## config.mk

```make
export PLATFORM = asap7
export DESIGN_NAME = req_join_sched
export DESIGN_NICKNAME = d
export VERILOG_FILES = /design/src/rtl/req_join_sched_pkg.sv /design/src/rtl/req_join_sched_done_collector.sv /design/src/rtl/req_join_sched.sv
export SDC_FILE = /design/constraint.sdc
export NUM_CORES = 1
export LEC_CHECK = 0
export ABC_CLOCK_PERIOD_IN_PS = 370
export BUFFER_PORTS_ARGS = -buffer_cell BUFx2_ASAP7_75t_R
export CORE_MARGIN = 2.5
export CORE_UTILIZATION = 45
export CORNER = WC
export CTS_CLUSTER_DIAMETER = 30
export DETAILED_ROUTE_END_ITERATION = 10
export HOLD_SLACK_MARGIN = 2.0
export PLACE_DENSITY = 0.74
export SLEW_MARGIN = 40
export SYNTH_ARGS = -nofsm -noshare
export SYNTH_HDL_FRONTEND = slang
export SYNTH_HIERARCHICAL = 1
export SYNTH_MINIMUM_KEEP_SIZE = 0
export SYNTH_SLANG_ARGS = --single-unit
```

## constraint.sdc

```tcl
# times in ps, capacitances in fF
create_clock -name clk -period 370 [get_ports clk]
set_input_delay 55.5 -clock clk [delete_from_list [all_inputs] [get_ports clk]]
set_output_delay 55.5 -clock clk [all_outputs]
set_load 1 [all_outputs]
```

## src/rtl/req_join_sched_pkg.sv

```systemverilog
// Shared definitions for the request fork/join scheduler: FSM encoding and
// default sizing constants.
package req_join_sched_pkg;

  typedef enum logic {
    ST_IDLE = 1'b0,
    ST_WAIT = 1'b1
  } state_e;

  localparam int REQ_NUM_DEF        = 4;
  localparam int TIMEOUT_CYCLES_DEF = 1024;

endpackage : req_join_sched_pkg

```

## src/rtl/req_join_sched_done_collector.sv

```systemverilog
// Sticky per-channel completion bits for one round. Bits set only on
// enabled channels, clear synchronously when a new round is launched, and
// all_done looks through to the current cycle's done pulses so completion
// is seen without an extra cycle of latency.
module req_join_sched_done_collector #(
  parameter int REQ_NUM = 4
) (
  input  logic               clk,
  input  logic               rstn,
  input  logic               clr,
  input  logic               en,
  input  logic [REQ_NUM-1:0] active,
  input  logic [REQ_NUM-1:0] done,
  output logic [REQ_NUM-1:0] collected_nxt,
  output logic               all_done
);

  logic [REQ_NUM-1:0] collected_d;
  logic [REQ_NUM-1:0] collected_q;

  // Next sticky vector: clear wins, otherwise OR in done on active channels.
  always_comb begin
    // NOTE: every signal written here gets a default first so no path leaves
    // it unassigned; a missing default would infer a latch.
    collected_d = collected_q;
    if (clr) begin
      collected_d = '0;
    end else if (en) begin
      collected_d = collected_q | (done & active);
    end
  end

  // Register the sticky vector.
  always_ff @(posedge clk or negedge rstn) begin
    // NOTE: sequential state uses non-blocking assignment so every flop
    // samples pre-edge values regardless of block ordering.
    if (!rstn) begin
      collected_q <= '0;
    end else begin
      collected_q <= collected_d;
    end
  end

  assign collected_nxt = collected_d;
  assign all_done      = ((collected_q | (done & active)) == active);

endmodule : req_join_sched_done_collector

```

## src/rtl/req_join_sched.sv

```systemverilog
// Synchronous fork/join scheduler. A start launches one-cycle go pulses to
// the masked workers, their done pulses are collected, and the round ends
// with fin (all reported), timeout (counter expired) or a silent abort.
module req_join_sched
  import req_join_sched_pkg::*;
#(
  parameter int REQ_NUM        = REQ_NUM_DEF,
  parameter int TIMEOUT_CYCLES = TIMEOUT_CYCLES_DEF,
  parameter int CNT_W          = $clog2(TIMEOUT_CYCLES)
) (
  input  logic               clk,
  input  logic               rstn,
  input  logic               start,
  input  logic [REQ_NUM-1:0] mask,
  input  logic               abort,
  output logic [REQ_NUM-1:0] go,
  input  logic [REQ_NUM-1:0] done,
  output logic               fin,
  output logic               timeout,
  output logic               busy,
  output logic [REQ_NUM-1:0] pending
);

  localparam logic [CNT_W-1:0] CNT_LAST = CNT_W'(TIMEOUT_CYCLES - 1);

  state_e             state_d,   state_q;
  logic [REQ_NUM-1:0] active_d,  active_q;
  logic [CNT_W-1:0]   cnt_d,     cnt_q;
  logic [REQ_NUM-1:0] go_d,      go_q;
  logic               fin_d,     fin_q;
  logic               timeout_d, timeout_q;
  logic               busy_d,    busy_q;
  logic [REQ_NUM-1:0] pending_d, pending_q;

  logic               col_clr;
  logic               col_en;
  logic [REQ_NUM-1:0] collected_nxt;
  logic               all_done;

  req_join_sched_done_collector #(
    .REQ_NUM (REQ_NUM)
  ) u_collector (
    .clk           (clk),
    .rstn          (rstn),
    .clr           (col_clr),
    .en            (col_en),
    .active        (active_q),
    .done          (done),
    .collected_nxt (collected_nxt),
    .all_done      (all_done)
  );

  // Next-state, counter and registered-output logic for the join FSM.
  always_comb begin
    state_d   = state_q;
    active_d  = active_q;
    cnt_d     = cnt_q;
    go_d      = '0;
    fin_d     = 1'b0;
    timeout_d = 1'b0;
    busy_d    = busy_q;
    pending_d = pending_q;
    col_clr   = 1'b0;
    col_en    = 1'b0;

    unique case (state_q)
      ST_IDLE: begin
        if (start) begin
          if (mask != '0) begin
            state_d   = ST_WAIT;
            active_d  = mask;
            cnt_d     = '0;
            go_d      = mask;
            busy_d    = 1'b1;
            pending_d = mask;
            col_clr   = 1'b1;
          end else begin
            // Empty round completes immediately without leaving IDLE.
            fin_d     = 1'b1;
            pending_d = '0;
          end
        end
      end

      ST_WAIT: begin
        col_en    = 1'b1;
        cnt_d     = cnt_q + CNT_W'(1);
        pending_d = active_q & ~collected_nxt;
        // Priority: abort, then completion, then timeout.
        if (abort) begin
          state_d   = ST_IDLE;
          busy_d    = 1'b0;
          pending_d = '0;
        end else if (all_done) begin
          state_d   = ST_IDLE;
          busy_d    = 1'b0;
          fin_d     = 1'b1;
        end else if (cnt_q == CNT_LAST) begin
          // pending keeps the unreported channels for diagnosis.
          state_d   = ST_IDLE;
          busy_d    = 1'b0;
          timeout_d = 1'b1;
        end
      end

      default: state_d = ST_IDLE;
    endcase
  end

  // Single register bank for FSM state, round context and all outputs.
  always_ff @(posedge clk or negedge rstn) begin
    if (!rstn) begin
      state_q   <= ST_IDLE;
      active_q  <= '0;
      cnt_q     <= '0;
      go_q      <= '0;
      fin_q     <= 1'b0;
      timeout_q <= 1'b0;
      busy_q    <= 1'b0;
      pending_q <= '0;
    end else begin
      state_q   <= state_d;
      active_q  <= active_d;
      cnt_q     <= cnt_d;
      go_q      <= go_d;
      fin_q     <= fin_d;
      timeout_q <= timeout_d;
      busy_q    <= busy_d;
      pending_q <= pending_d;
    end
  end

  assign go      = go_q;
  assign fin     = fin_q;
  assign timeout = timeout_q;
  assign busy    = busy_q;
  assign pending = pending_q;

endmodule : req_join_sched

```

==> results.toml, run 1 <==
[run_status]
status = "finished, violations left"
violations = "negative setup slack"

[grt]
use_m3_pct = 7.42
grt.total_usage_pct = 3.87
grt_pass1_vias = 1546
grt_most_used_layer = "M2"
overflow = 0
gr-usage-m2_pct = 7.99
use_m4_pct = 1.97
grt_max_degree = 16
grt_pass1_wl_microns = 739

[place]
globalplace.congestion = 0.499
placed_cells = 281
io_buffers = 22
dp_hpwl_microns = 367

[sta]
rsz0062_at_grt = "yes"
max_freq_mhz = 2540
setup_viol = 2
post-route-worst-setup-slack_ps = -24.0
worst_hold_slack_ps = 8.67
fin_skew_ps = 6.55
max_slew_margin_pct = 70.9
timing.final.crit_share_pct = 106
fin_crit_ps = 394
drv_slew = 0
final_hold_viol_count = 0
worst_pin_slew_ps = 93.1

[clock_tree]
htree_levels = 2
cts-root-buf = "BUFx2"
cts.sinks = 30
cts_inserted_buffers = 5
clk_pin_slew_ps = 44
cts_tree = "done"
clk_latency_ps = 74
cts_buffer_depth = 2

[critical_path]
required_ps = 416
critical_path.max_fanout = 3
arrival_ps = 440
start_kind = "flip-flop"
cp-end-kind = "flip-flop"
critPathKind = "reg2reg"

[floorplanning]
die_h_microns = 12.2
core_sq_um = 48.1
ios = 23
rows = 25
die_area_sq_um = 149
dieWidth_microns = 12.2
start_util_pct = 48.4

[drt]
num_vias = 1694
dr_wl_m4_microns = 47
first_iter_violations = 34
first_pass_iters = 3
final_antenna_net_count = 0
wl_m2_microns = 164
avgViaCountPerCell = 5.72
wire_per_inst_microns = 1.52
drt_wl_total_microns = 451
m3_length_microns = 217
remaining_drc_errors = 0

[run]
drv_cap = 0

[pwr]
p_per_area_nw_per_um2 = 10500
p_leak_nw = 283
ir_drop_mv = 2.50
total_power_mw = 0.313

[hold_path]
hold_class = "in2reg"

[layout]
drive_above_1_share_pct = 35.8
syn_to_final_growth_pct = 28.2
diodes = 0
finalNetCount = 257
fin_cells = 296

[yosys]
syn_inst = 170
synth_top_cell_by_area = "DFFASRHQNx1"
synth.top_cell.area_share_pct = 48.8
syn_area_per_cell_sq_um = 0.137
ys_ff_latch = 30
yosys_warnings = 33
syn_area_sq_um = 23.3
synth_ff_type = "DFFASRHQNx1"
ys_seq_area_share_pct = 48.8
synth_area_leaders = "DFFASRHQNx1 49%, INVx1 7.1%, AO21x1 6.0%"
postSynth.asyncResetShare_pct = 100
synth.distinct_cells = 28
==> sequential cells by signal, summed over array words and instances (netlist names) <==
register                 flops
cnt_q                       10
go                           4
u_collector/collected_q      4
timeout                      1
pending                      4
state_q                      1
busy                         1
fin                          1
active_q                     4
==> cells in the mapped netlist (3+ instances only) <==
master        n
AND2x2        3
AND3x1        9
AO21x1       16
AO32x1        5
BUFx2        10
DFFASRHQNx1  30
INVx1        38
NAND2x1       4
NOR2x1        9
NOR3x1        4
OA21x2        6
OAI21x1       5
OR3x1         5
OR4x1         3
OR4x2         4
==> per-stage QoR <==
stage	cell area [sq um]	util, %	setup WS, ps	setup TNS (ps)
after floorplan	24.6	-	-39.1	-75.7
after global placement	28.2	58.6	-17.5	-17.5
after detailed placement	28.5	59.2	-25.9	-25.9
after CTS	29.7	61.7	-25.9	-35.1
after global routing	29.8	62.0	-33.8	-54.8
final	29.8	62.0	-24.0	-32.0
==> worst paths after layout <==
path	start	to	slack [ps]	depth (start not counted)
min in group asynchronous	rstn	cnt_q[3]	18	3
worst max-delay path	active_q[2]	busy	-24	7
worst min register to register	cnt_q[9]	cnt_q[9]	112	2
max in group asynchronous	rstn	u_collector/collected_q[2]	307	3
worst min-delay path	mask[0]	go[0]	9	2
worst max register to register	active_q[2]	busy	-24	7
==> where the power goes <==
group / total (mW) / switching, mW / internal (mW)
sequential: 0.109 / 0.0132 / 0.0958
clock: 0.0531 / 0.0244 / 0.0287
combinational: 0.150 / 0.0740 / 0.0762
total: 0.313 / 0.112 / 0.201
==> layout make-up <==
cell class	count	area, sq um
Inverter	38	1.71
Fill cell	289	18.3
Clock buffer	8	0.816
Tap cell	50	1.46
Sequential cell	30	11.4
Tie cell	30	1.31
Timing Repair Buffer	54	4.18
Multi-Input combinational cell	86	9.00
==> cell families after synthesis <==
| kind of cell | after synthesis | synth area share [%] |
|---|---|---|
| AO/OA/AOI/OAI | 40 | 18.8 |
| AND/OR/NAND/NOR | 46 | 19.5 |
| buffers and inverters | 52 | 12.4 |
| flip-flops | 30 | 48.8 |
| other | 2 | 0.376 |
==> critical path: stages (launching register included) <==
cell and delay (ps):
DFFASRHQNx1 93, INVx2 17, OA222x2 48, OA211x2 52, OA211x2 60, OR3x1 45
INVx1 13, AO221x2 38
==> placed cells by master (no fill, tap or decap), types with 4 or more instances in the layout <==
cell         netlist  layout
AND3x1             9       9
AO21x1            16      16
AO32x1             5       5
BUFx2             10      55
DFFASRHQNx1       30      30
INVx1             38      35
NOR2x1             9       9
NOR3x1             4       4
OA21x2             6       6
OAI21x1            5       5
OR3x1              5       5
OR4x2              4       4
TIEHIx1            2      30
==> routing by layer <==
metal / up-vias / share of wire (%)
M1: 678 / -
M2: 914 / 36
M3: 81 / 48
M4: 21 / 10
M5: 0 / 4.9
M6: 0 / 0
M7: - / 0
==> timing repair <==
item / 4_1_cts / 5_1_grt
pin swaps: 1 / 1
hold buffers: 2 / 2
endpoints found under the hold margin: 10 / 2
setup buffers: 3 / 0
setup endpoints to repair: 2 / 3
resized for setup: 1 / 0
Power figures use the tool's default switching activity.
==> inputs of run 2 (changes only) <==
==> constraint.sdc (replaced) <==
# times in ps, capacitances in fF
create_clock -name clk -period 370 [get_ports clk]
set_input_delay 74 -clock clk [delete_from_list [all_inputs] [get_ports clk]]
set_output_delay 74 -clock clk [all_outputs]
set_load 1 [all_outputs]
==> results.toml, run 2 (synthesized netlist as in run 1, its figures left out) <==
[drt]
remaining_drc_errors = 0
final_antenna_net_count = 0
first_iter_violations = 50
avgViaCountPerCell = 5.77
wire_per_inst_microns = 1.50
num_vias = 1692
first_pass_iters = 3
drt_wl_total_microns = 440

[sta]
fin_crit_ps = 395
fin_skew_ps = 6.98
setup_viol = 2
drv_slew = 0
final_hold_viol_count = 0
worst_hold_slack_ps = 14.3
worst_pin_slew_ps = 95.0
max_slew_margin_pct = 70.3
post-route-worst-setup-slack_ps = -25.2
max_freq_mhz = 2530
timing.final.crit_share_pct = 107
rsz0062_at_grt = "yes"

[clock_tree]
clk_latency_ps = 75
htree_levels = 2
clk_pin_slew_ps = 46
cts_buffer_depth = 2
cts-root-buf = "BUFx2"
cts_inserted_buffers = 5
cts.sinks = 30
cts_tree = "done"

[layout]
syn_to_final_growth_pct = 26.9
largest-register = "cnt_q"
fin_util_pct = 61.4
layout_commonest_cell = "BUFx2"
fillers = 262
multiInputGateArea_sq_um = 9.01
seq_area_sq_um = 11.4
final_cell_mix = "54 x BUFx2, 35 x INVx1, 30 x DFFASRHQNx1, 30 x TIEHIx1, 16 x AO21x1"
drive_above_1_share_pct = 35.4
finalNetCount = 254
diodes = 0
largest_register_ffs = 10

[critical_path]
reg2reg_slack_ps = -25
arrival_ps = 444
cp-end-kind = "flip-flop"
critPathKind = "reg2reg"
rr_endpoint = "busy"
critical_path.max_fanout = 4
required_ps = 419
start_kind = "flip-flop"
r2r_start = "active_q[1]"
reg2reg_depth = 7

[place]
dp_hpwl_microns = 360
globalplace.congestion = 0.515
io_buffers = 22
post-place-ws_ps = -23.7

[floorplanning]
die_area_sq_um = 149
ios = 23
die_h_microns = 12.2
core_sq_um = 48.1
start_util_pct = 48.4
rows = 25
dieWidth_microns = 12.2

[pwr]
p_leak_nw = 276
ir_drop_mv = 2.89
p_per_area_nw_per_um2 = 10600

[grt]
grt_pass1_wl_microns = 728
overflow = 0
grt_max_degree = 16
grt.total_usage_pct = 3.76
grt_pass1_vias = 1576

[run]
drv_cap = 0

[run_status]
status = "finished, violations left"
violations = "negative setup slack"

[hold_path]
hold_class = "in2async"
## run 2: changes by cell type in the layout (fill, tap and decap cells not counted)
cell,before,now
BUFx3,2,0
BUFx6f,3,2
INVx4,0,1
OR5x1,2,1
OR5x2,0,1
BUFx2,55,54
## run 2: area by class of cell
| class | count | share of cell area (%) |
|---|---|---|
| flip-flops and latches | 30 | 38.5 |
| multi-input cells | 86 | 30.5 |
| repair buffers | 51 | 13.1 |
| inverters | 38 | 5.77 |
| well taps | 50 | 4.93 |
| tie cells | 30 | 4.44 |
| clock buffers | 7 | 2.52 |
| clock inverters | 1 | 0.296 |
## run 2: how the worst max path moves through the flow
| stage | cells after the start | slack (ps) | to | from |
|---|---|---|---|---|
| 5_1_grt | 7 | -33 | busy | active_q[1] |
| 4_1_cts | 7 | -26 | busy | active_q[2] |
| 2_1_floorplan | 8 | -39 | busy | active_q[2] |
| 3_3_place_gp | 7 | -18 | busy | active_q[2] |
| 3_5_place_dp | 7 | -24 | busy | active_q[1] |
| 6_report | 7 | -25 | busy | active_q[1] |
## run 2: timing repair
action                     CTS  global route
hold buffers                 1             0
pin swaps                    0             1
setup endpoints to repair    3             4
hold endpoints to repair    10             0
resized for setup            1             0
setup buffers                2             1
## run 2: per-stage QoR
step / power (mW) / setup TNS [ps] / instances / area [sq um]
floorplan: 0.226 / -73.1 / 198 / 24.6
global placement: 0.254 / -17.9 / 279 / 28.1
detailed placement: 0.256 / -23.7 / 281 / 28.4
CTS: 0.313 / -34.8 / 292 / 29.5
global route: 0.328 / -61.6 / 293 / 29.6
finish: 0.313 / -32.2 / 293 / 29.6
## run 2: per-layer routing
| layer | wire length, microns | GRT usage [%] |
|---|---|---|
| M7 | 0 | 0 |
| M6 | 0 | 0 |
| M5 | 19 | 1.33 |
| M4 | 40 | 1.91 |
| M3 | 212 | 7.22 |
| M2 | 167 | 7.90 |
## run 2: critical path, cell delays in order, from the launching register on
cell and delay (ps):
DFFASRHQNx1 94, INVx1 27, OR2x2 38, OA211x2 53
OA211x2 61, OR3x1 45, INVx1 13, AO221x2 39
## run 2: power breakdown
part           switching, mW  internal (mW)
sequential            0.0126         0.0957
combinational         0.0734         0.0768
clock                 0.0265         0.0278
total                  0.113          0.200
==> inputs of run 3 (changes only) <==
--- a/config.mk
+++ b/config.mk
@@ -13,10 +13,8 @@
 export CTS_CLUSTER_DIAMETER = 30
 export DETAILED_ROUTE_END_ITERATION = 10
 export HOLD_SLACK_MARGIN = 2.0
-export PLACE_DENSITY = 0.74
+export PLACE_DENSITY = 0.8
 export SLEW_MARGIN = 40
 export SYNTH_ARGS = -nofsm -noshare
 export SYNTH_HDL_FRONTEND = slang
-export SYNTH_HIERARCHICAL = 1
-export SYNTH_MINIMUM_KEEP_SIZE = 0
 export SYNTH_SLANG_ARGS = --single-unit
==> results.toml, run 3 <==
[sta]
rsz0062_at_grt = "yes"
drv_slew = 0
worst_pin_slew_ps = 97.5
final_hold_viol_count = 0
fin_crit_ps = 379
post-route-worst-setup-slack_ps = -9.43
max_slew_margin_pct = 69.5
fin_skew_ps = 7.03
max_freq_mhz = 2640
setup_tns_ps = -16.3
timing.final.crit_share_pct = 103
setup_viol = 2

[layout]
largest_register_ffs = 10
diodes = 0
largest-register = "cnt_q"
fillers = 261
layout_commonest_cell = "BUFx2"
fin_util_pct = 60.5
final_cell_mix = "44 x BUFx2, 33 x INVx1, 30 x DFFASRHQNx1, 30 x TIEHIx1, 14 x AO21x1"
syn_to_final_growth_pct = 28.1
finalNetCount = 240
drive_above_1_share_pct = 30.6
stdcell_area_sq_um = 28.2
fin_cells = 279

[run]
drv_cap = 0

[pwr]
power.share.clock_pct = 19.0
seqPwrFrac_pct = 37.8
switching_power_mw = 0.102
swShare_pct = 36.8
p_leak_nw = 261
p_per_area_nw_per_um2 = 9810
combPwrFrac_pct = 43.1
p_int_mw = 0.175
ir_drop_mv = 2.24

[critical_path]
critPathKind = "reg2reg"
reg2reg_slack_ps = -9
r2r_start = "cnt_q[2]"
critPathSlowestCell = "DFFASRHQNx1"
rr_endpoint = "cnt_q[8]"
crit_top_cell = "OR3x1"
path_cells = "OR4x2 > OR3x1 > OR3x1 > OA211x2 > AO21x2"
required_ps = 437
crit_family = "simple AND/OR/NAND/NOR gates"
reg2reg_depth = 5
critical_path_buf_inv_count = 0
slowest_delay_ps = 99
critical_path.max_fanout = 4
cp-end-kind = "flip-flop"
start_kind = "flip-flop"
arrival_ps = 447

[floorplanning]
dieWidth_microns = 12.0
start_util_pct = 47.2
die_h_microns = 12.0
core_sq_um = 46.7
rows = 25
die_area_sq_um = 144
ios = 23

[drt]
avgViaCountPerCell = 5.60
final_antenna_net_count = 0
dr_wl_m4_microns = 30
drt_wl_total_microns = 394
wire_per_inst_microns = 1.41
first_pass_iters = 3
num_vias = 1562
first_iter_violations = 37
wl_m2_microns = 149
remaining_drc_errors = 0
m3_length_microns = 183

[yosys]
synth_top_cell_by_area = "DFFASRHQNx1"
ys_ff_latch = 30
syn_area_per_cell_sq_um = 0.140
synth_common_cells = "33 x INVx1, 30 x DFFASRHQNx1, 14 x AO21x1, 11 x AND3x1, 11 x OA21x2"
ys_seq_area_share_pct = 51.6
yosys_warnings = 1
syn_inst = 157
synth_ff_type = "DFFASRHQNx1"
syn_area_sq_um = 22.0
postSynth.asyncResetShare_pct = 100
synth.distinct_cells = 24
synth.top_cell.area_share_pct = 51.6
synth.most_common_cell = "INVx1"
synth_area_leaders = "DFFASRHQNx1 52%, INVx1 6.6%, AO21x1 5.6%"

[place]
placed_cells = 270
io_buffers = 22
dpl_cell_area_sq_um = 27.3
post-place-ws_ps = -0.642
globalplace.congestion = 0.484
dp_hpwl_microns = 328

[run_status]
violations = "negative setup slack"
status = "finished, violations left"

[clock_tree]
cts-root-buf = "BUFx2"
clk_latency_ps = 74
cts_buffer_depth = 2
cts.sinks = 30
clk_pin_slew_ps = 43
htree_levels = 2
cts_tree = "done"
cts_inserted_buffers = 5

[grt]
grt_pass1_wl_microns = 640
grt.total_usage_pct = 3.46
overflow = 0
grt_pass1_vias = 1391
grt_max_degree = 14

[hold_path]
hold_class = "in2async"
run 3: final cells by class:
cell class              instances  area, sq um  area share (%)
clock buffers                   8        0.816            2.89
tie cells                      30         1.31            4.65
multi-input cells              87         8.66            30.7
flip-flops and latches         30         11.4            40.3
inverters                      33         1.44            5.12
well taps                      50         1.46            5.17
repair buffers                 41         3.15            11.2
run 3: logic make-up after synthesis:
| group | after synthesis | synth area share, % |
|---|---|---|
| compound gates | 48 | 23.4 |
| buf+inv | 39 | 8.87 |
| flops | 30 | 51.6 |
| other cells | 1 | 0.199 |
| simple gates | 39 | 15.9 |
run 3: metrics by stage:
stage / power, mW / hold WS [ps]
global placement: 0.225 / 83.7
global route: 0.289 / 4.27
floorplan: 0.200 / 45.8
CTS: 0.279 / 9.15
finish: 0.277 / 11.4
detailed placement: 0.227 / 76.1
run 3: per-layer routing:
layer	share of wire, %	vias to the layer above	GRT usage (%)
M7	0	-	0
M6	0	0	0
M3	46	67	6.10
M2	38	849	7.28
M4	7.6	19	1.30
M1	-	627	-
M5	7.9	0	2.34
run 3: worst max-delay path by stage:
| stage | startpoint | end | slack (ps) | depth (start not counted) |
|---|---|---|---|---|
| after floorplan | cnt_q[0] | cnt_q[8] | -57 | 6 |
| after detailed placement | cnt_q[2] | cnt_q[8] | -0.6 | 5 |
| final | cnt_q[2] | cnt_q[8] | -9 | 5 |
| after CTS | cnt_q[2] | cnt_q[8] | -9 | 5 |
| after global routing | cnt_q[2] | cnt_q[8] | -20 | 5 |
| after global placement | cnt_q[2] | cnt_q[8] | 3 | 5 |
run 3: repair_timing:
action / in CTS / in global routing
hold buffers: 1 / 0
resized for setup: 0 / 0
endpoints found under the setup margin: 2 / 3
endpoints found under the hold margin: 5 / 0
setup buffers: 0 / 0
run 3: power by group through the flow:
stage	registers (mW)	logic (mW)	clock network, mW
6_report	0.105	0.119	0.0527
5_1_grt	0.106	0.127	0.0565
4_1_cts	0.105	0.121	0.0535
3_5_place_dp	0.107	0.120	0
3_3_place_gp	0.106	0.118	0
2_1_floorplan	0.107	0.0930	0
